**src/rtl/sym_vn_rank_lut.sv**
```systemverilog
// Dual-replica 32x3 rank LUT: each read port composes its address from two message fields.
// Define SYM_VN_RANK_RD_REG_EN to register the read data (one cycle of latency).
module sym_vn_rank_lut #(
  parameter int DATA_W = 3,
  parameter int ADDR_W = 5
) (
  input  logic              write_clk,
  input  logic              rst,
  input  logic [ADDR_W-4:0] y0_in_A,
  input  logic [2:0]        y1_in_A,
  input  logic [ADDR_W-4:0] y0_in_B,
  input  logic [2:0]        y1_in_B,
  output logic [ADDR_W-1:0] page_addr_A,
  output logic [ADDR_W-1:0] page_addr_B,
  output logic [DATA_W-1:0] lut_data0,
  output logic [DATA_W-1:0] lut_data1,
  input  logic [DATA_W-1:0] lut_in_bank0_replicate_0,
  input  logic [ADDR_W-1:0] page_write_addr_replicate_0,
  input  logic [DATA_W-1:0] lut_in_bank0_replicate_1,
  input  logic [ADDR_W-1:0] page_write_addr_replicate_1,
  input  logic              we
);

  localparam int DEPTH = 1 << ADDR_W;

  logic [DATA_W-1:0] replica0_q [DEPTH];
  logic [DATA_W-1:0] replica0_d [DEPTH];
  logic [DATA_W-1:0] replica1_q [DEPTH];
  logic [DATA_W-1:0] replica1_d [DEPTH];
  logic [DATA_W-1:0] rd_data0;
  logic [DATA_W-1:0] rd_data1;

  // The first message supplies the upper address bits; no reset dependency.
  assign page_addr_A = {y0_in_A, y1_in_A};
  assign page_addr_B = {y0_in_B, y1_in_B};

  always_comb begin
    // NOTE: every target gets a default first so no path leaves it unassigned (no latch).
    replica0_d = replica0_q;
    replica1_d = replica1_q;
    if (rst) begin
      for (int i = 0; i < DEPTH; i++) begin
        replica0_d[i] = '0;
        replica1_d[i] = '0;
      end
    end else if (we) begin
      replica0_d[page_write_addr_replicate_0] = lut_in_bank0_replicate_0;
      replica1_d[page_write_addr_replicate_1] = lut_in_bank0_replicate_1;
    end
  end

  // NOTE: the storage is built from flops rather than a RAM macro because every entry must clear on reset.
  always_ff @(posedge write_clk) begin
    // NOTE: state updates use <= so all flops sample the pre-edge values together.
    replica0_q <= replica0_d;
    replica1_q <= replica1_d;
  end

  // Reads see only the registered array, so a same-address write appears after the edge.
  assign rd_data0 = replica0_q[page_addr_A];
  assign rd_data1 = replica1_q[page_addr_B];

`ifdef SYM_VN_RANK_RD_REG_EN
  logic [DATA_W-1:0] lut_data0_q, lut_data0_d;
  logic [DATA_W-1:0] lut_data1_q, lut_data1_d;

  always_comb begin
    lut_data0_d = rst ? '0 : rd_data0;
    lut_data1_d = rst ? '0 : rd_data1;
  end

  always_ff @(posedge write_clk) begin
    lut_data0_q <= lut_data0_d;
    lut_data1_q <= lut_data1_d;
  end

  assign lut_data0 = lut_data0_q;
  assign lut_data1 = lut_data1_q;
`else
  assign lut_data0 = rd_data0;
  assign lut_data1 = rd_data1;
`endif

endmodule

```
**config.mk**
```make
export PLATFORM = asap7
export DESIGN_NAME = sym_vn_rank_lut
export DESIGN_NICKNAME = d
export VERILOG_FILES = /design/src/rtl/sym_vn_rank_lut.sv
export SDC_FILE = /design/constraint.sdc
export NUM_CORES = 1
export LEC_CHECK = 0
export BUFFER_PORTS_ARGS = -buffer_cell BUFx2_ASAP7_75t_R
export CORE_UTILIZATION = 25
export CORNER = WC
export CTS_BUF_LIST = BUFx16f_ASAP7_75t_R
export DETAILED_ROUTE_END_ITERATION = 8
export SYNTH_ARGS = -nofsm -noshare
export SYNTH_HDL_FRONTEND = slang
export SYNTH_SLANG_ARGS = --single-unit
```
**constraint.sdc**
```tcl
# times in ps, capacitances in fF
create_clock -name write_clk -period 610 [get_ports write_clk]
set_input_delay 122 -clock write_clk [delete_from_list [all_inputs] [get_ports write_clk]]
set_output_delay 122 -clock write_clk [all_outputs]
set_load 3 [all_outputs]
```
=== Word-level counts from Yosys, hierarchy flattened ===
Cells that the tools add are included.
W data, S select, Z words.

* Register bits: 192
* Output and inout bits: 16
* Word-level logic and storage cells: 88

* Magnitude comparators: 6
* Muxes and demuxes: 12
* Bitwise gates (word level): 4
* Reductions and logical operators: 2

{| class="wikitable"
|+ Operators by type and width
! cell !! count
|-
| $bwmux W96 || 2
|-
| $bmux W3 S5 || 2
|-
| $demux W3 S5 || 2
|-
| $ge A6 B6 Y1 const B || 4
|-
| $not A5 Y6 || 4
|-
| $mux W3 || 6
|-
| $lt A6 B1 Y1 const B || 2
|-
| $logic_and A1 B1 Y1 || 2
|}

=== Longest topological paths before layout ===
* Depth after elaboration: 6
* Depth in mapped cells: 8

=== Least setup slack after synthesis ===
OpenSTA, ideal clock, no wires.

* Path type: input -> output
* From: input port y1_in_A[1]
* To: output port lut_data0[0]
* Arrival: 410.5 ps
* Required time: 488.0 ps
* Setup slack: 77.5 ps
* Cell stages on the path: 6
* Path buffers: 2
* Path through: BUFx6f > BUFx2 > OA211x2 > OR3x1 > AO33x2 > AO221x1

* Cells in the longest elaborated chain, start to end: 4

{| class="wikitable"
|+ RTL lines
! element !! line !! text
|-
| start, declared || 10 || <nowiki>input logic [2:0] y1_in_A,</nowiki>
|-
| $not A5 Y6 (implied by the code) || 60 || <nowiki>assign rd_data0 = replica0_q[page_addr_A];</nowiki>
|-
| $bmux W3 S5 || 60 ||
|-
| $mux W3 (implied by the code) (2 in series) || 60 ||
|-
| end, declared || 15 || <nowiki>output logic [DATA_W-1:0] lut_data0,</nowiki>
|}

No other way between the ends. The select of a mux whose other input is x is not followed.

=== Worst setup path in the final report ===
Ends and elaborated chain as after synthesis.

==> results.cfg <==
[power]
power_frac_seq_pct = 43.7
worst_ir_drop_vdd_uv = 2473
power_density_nw_per_um2 = 4472
power.switching_uw = 170.6
combinationalPowerShare_pct = 10.2
share_clk_of_total_power_pct = 46.1
power_leakage_nw = 2009
switching_fraction_of_total_power_pct = 24.55
cellInternalPower_uw = 522.2

[synth]
ys_top_cells_by_count = 288 x OA211x2, 271 x BUFx2, 268 x NAND2x1, 192 x DFFHQNx1, 113 x INVx1
synth-seq-cells = 192
syn-instance-count = 1334
post_synth_main_area_contributors = DFFHQNx1 36%, OA211x2 21%, NAND2x1 15%
synth_largest_area_cell = DFFHQNx1
post-synth-top-count-cell = OA211x2
async_flop_share_pct = 0
area_share_of_the_leading_cell_type_in_the_synthesized_netlist_pct = 35.58
yosys_most_used_dff = DFFHQNx1
ys_types = 19
yosysWarningCount = 1
mappedNetlistNets = 1363
synth.yosys.seq_area_share_pct = 35.58
syn_area_um2 = 157.3
syn-mean-instance-area_um2 = 0.1180

[drt]
detailroute.via_count = 10260
drt_drc_violations_left = 0
number_of_iterations_in_the_first_detailed_routing_pass = 4
drt-total-wl_um = 3099
initial_drt_markers = 286
routed_via_density = 7.719
drt.antenna.violating_nets = 0
routedWlPerCell_um = 2.332

[job]
max_cap_violations = 0

[sta]
maxClockFrequency_ghz = 1.654
worstMarginPinSlew_ps = 255.3
slew_headroom_pct = 20.21
fin_crit_sh_pct = 99.11
final_critical_path_setup_slack_ps = 5.416
hold_viol_final = 0
timing_max_transition_violations_final = 0
setup_viol_count_final = 0
rsz0062_at_grt = yes
fin_skew_ps = 0
final_period_minus_worst_setup_slack_ps = 604.6

[clock_tree]
cts_hold_repair.buffers = 0
clk-insertion-delay-late_ps = 94
clock_path_buffers = 2
cts_inserted_buffers = 17
cts_num_sinks = 192
cts_tree = done
cts-root-buf = BUFx16f
clock_tree.htree_level_count = 4
clk_pin_slew_ps = 20

[placement]
gpl_wtd_cong = 0.5786
placed_cells = 1295
placed_cell_area_um2 = 146.0
setup_slack_placement_ps = 0.8910
place.detailed.hpwl_um = 2039
place.port_buffers = 44

[critical_path]
cp-end-kind = primary output
setup.worst_path.class = primary input to primary output
max_fanout_on_critical_path = 10
rrSetupSlack_ps = 421
critPathSlowestCell = AO33x2
cpLargestDelayFamily = compound AO/OA/AOI/OAI gates
r2r-end = replica0_q[55]
crit_buf_inv = 3
cp_cell_sequence = BUFx4f, BUFx12f, NAND2x1, OA211x2, OR3x1, AO33x2, AO221x1, BUFx2
arrival_ps = 483
worst_path_largest_cell_delay_ps = 66
regToRegStartpoint = replica0_q[55]
critical_path_launch_point_type = primary input
worstRegToRegCells = 3
critical_path_required_ps = 488

[die]
vertical_die_dimension_um = 27.09
area_of_the_die_um2 = 733.7
initial_utilization_pct = 25.28
core_region_area_um2 = 622.4
floorplan.io_pins = 45
rows = 92
fp.dieW_um = 27.09

[worst_hold_path]
holdCritStartpoint = replica0_q[91]
hold-path-endpoint = replica0_q[91]
holdCritPathClass = register to register
min_delay_path_depth = 2

[finish]
layout-drive-gt1-share_pct = 37.12
area.growth.synth_to_final_pct = -1.269
final-instance-count-excl-fill = 1329
final_design_area_no_fill_um2 = 155.4
finalNetCount = 1161
num_antenna_cells = 0

[grt]
grt_start_max_net_pins = 75
globalRouteOverflowTotal = 0
first_global_vias = 9120
global_route.usage.total_pct = 5.033
grt_pass1_wl_um = 4772

[outcome]
status = finished, final reports clean
power by group through the flow:
| stage | registers [mW] | clock network, mW | logic [mW] |
|---|---|---|---|
| after floorplan | 0.312 | 0 | 0.0632 |
| final | 0.304 | 0.320 | 0.0707 |
| after CTS | 0.304 | 0.323 | 0.0690 |
| after detailed placement | 0.313 | 0 | 0.0685 |
| after global placement | 0.313 | 0 | 0.0682 |
| after global routing | 0.303 | 0.332 | 0.0741 |
layout make-up:
| cell class | count | area, µm² |
|---|---|---|
| clock inverters | 11 | 1.618 |
| repair buffers | 73 | 6.984 |
| well taps | 184 | 5.365 |
| multi-input cells | 734 | 73.60 |
| flip-flops and latches | 192 | 55.99 |
| clock buffers | 21 | 6.736 |
| inverters | 114 | 5.059 |
| fillers | 2562 | 467.0 |
routing by layer:
| metal | routed length [µm] | global-route usage [%] |
|---|---|---|
| M4 | 259 | 1.530 |
| M7 | 0 | 0 |
| M3 | 1436 | 9.334 |
| M5 | 49 | 0.9177 |
| M6 | 0 | 0 |
| M2 | 1354 | 12.78 |
kinds of logic after synthesis:
family                 count (synthesis)  synth area share, %
AOI/OAI and AO/OA                    360                25.80
DFF                                  192                35.58
buffers and inverters                408                17.64
and+or+nand+nor                      374                20.98
worst max path at each step:
stage	from	endpoint	slack [ps]	cells after the start
after floorplan	y1_in_A[1]	lut_data0[0]	78	6
after global placement	y1_in_A[1]	lut_data0[0]	2	8
after detailed placement	y1_in_A[1]	lut_data0[0]	0.9	8
after CTS	y1_in_A[1]	lut_data0[2]	0.3	8
after global routing	y1_in_B[1]	lut_data1[2]	-1	8
final	y1_in_A[1]	lut_data0[0]	5	8
flip-flops by register name, summed over array words and instances, names as in the netlist:
name and cells:
replica1_q 96, replica0_q 96
layout by cell type (no fill, tap or decap):
cell type / n
OR2x2: 16
OR3x1: 36
NOR2x1: 6
BUFx3: 5
AO221x1: 6
INVx6: 4
CKINVDCx8: 1
BUFx16f: 21
BUFx4f: 4
OR4x1: 20
INVx4: 1
AO21x1: 60
AND3x1: 18
AND2x2: 10
BUFx2: 52
AO33x2: 6
DFFHQNx1: 192
BUFx4: 1
INVx2: 3
OA211x2: 288
BUFx12f: 5
NAND2x1: 268
CKINVDCx5p33: 2
INVx1: 114
BUFx6f: 6
through the flow:
| stage | utilization (%) | hold WS (ps) | setup TNS, ps | power, mW |
|---|---|---|---|---|
| CTS | 24.81 | 124.7 | 0 | 0.6955 |
| detailed placement | 23.45 | 123.7 | 0 | 0.3813 |
| floorplan | - | 148.6 | 0 | 0.3757 |
| finish | 24.96 | 124.6 | 0 | 0.6948 |
| global route | 24.96 | 125.6 | -2.005 | 0.7094 |
| global placement | 23.45 | 124.0 | 0 | 0.3810 |
worst register-to-register path: cells and delay by family, from the launching register on:
| family | cells | stage delay (ps) |
|---|---|---|
| compound gates | 2 | 88 |
| buf+inv | 1 | 21 |
| flops | 1 | 74 |
repair_timing:
item,CTS,global route
resized for setup,1,17
setup endpoints to repair,1,6
endpoints found under the hold margin,0,0
setup buffers,0,0
cloned,0,2
(Power assumes the default switching activity.)
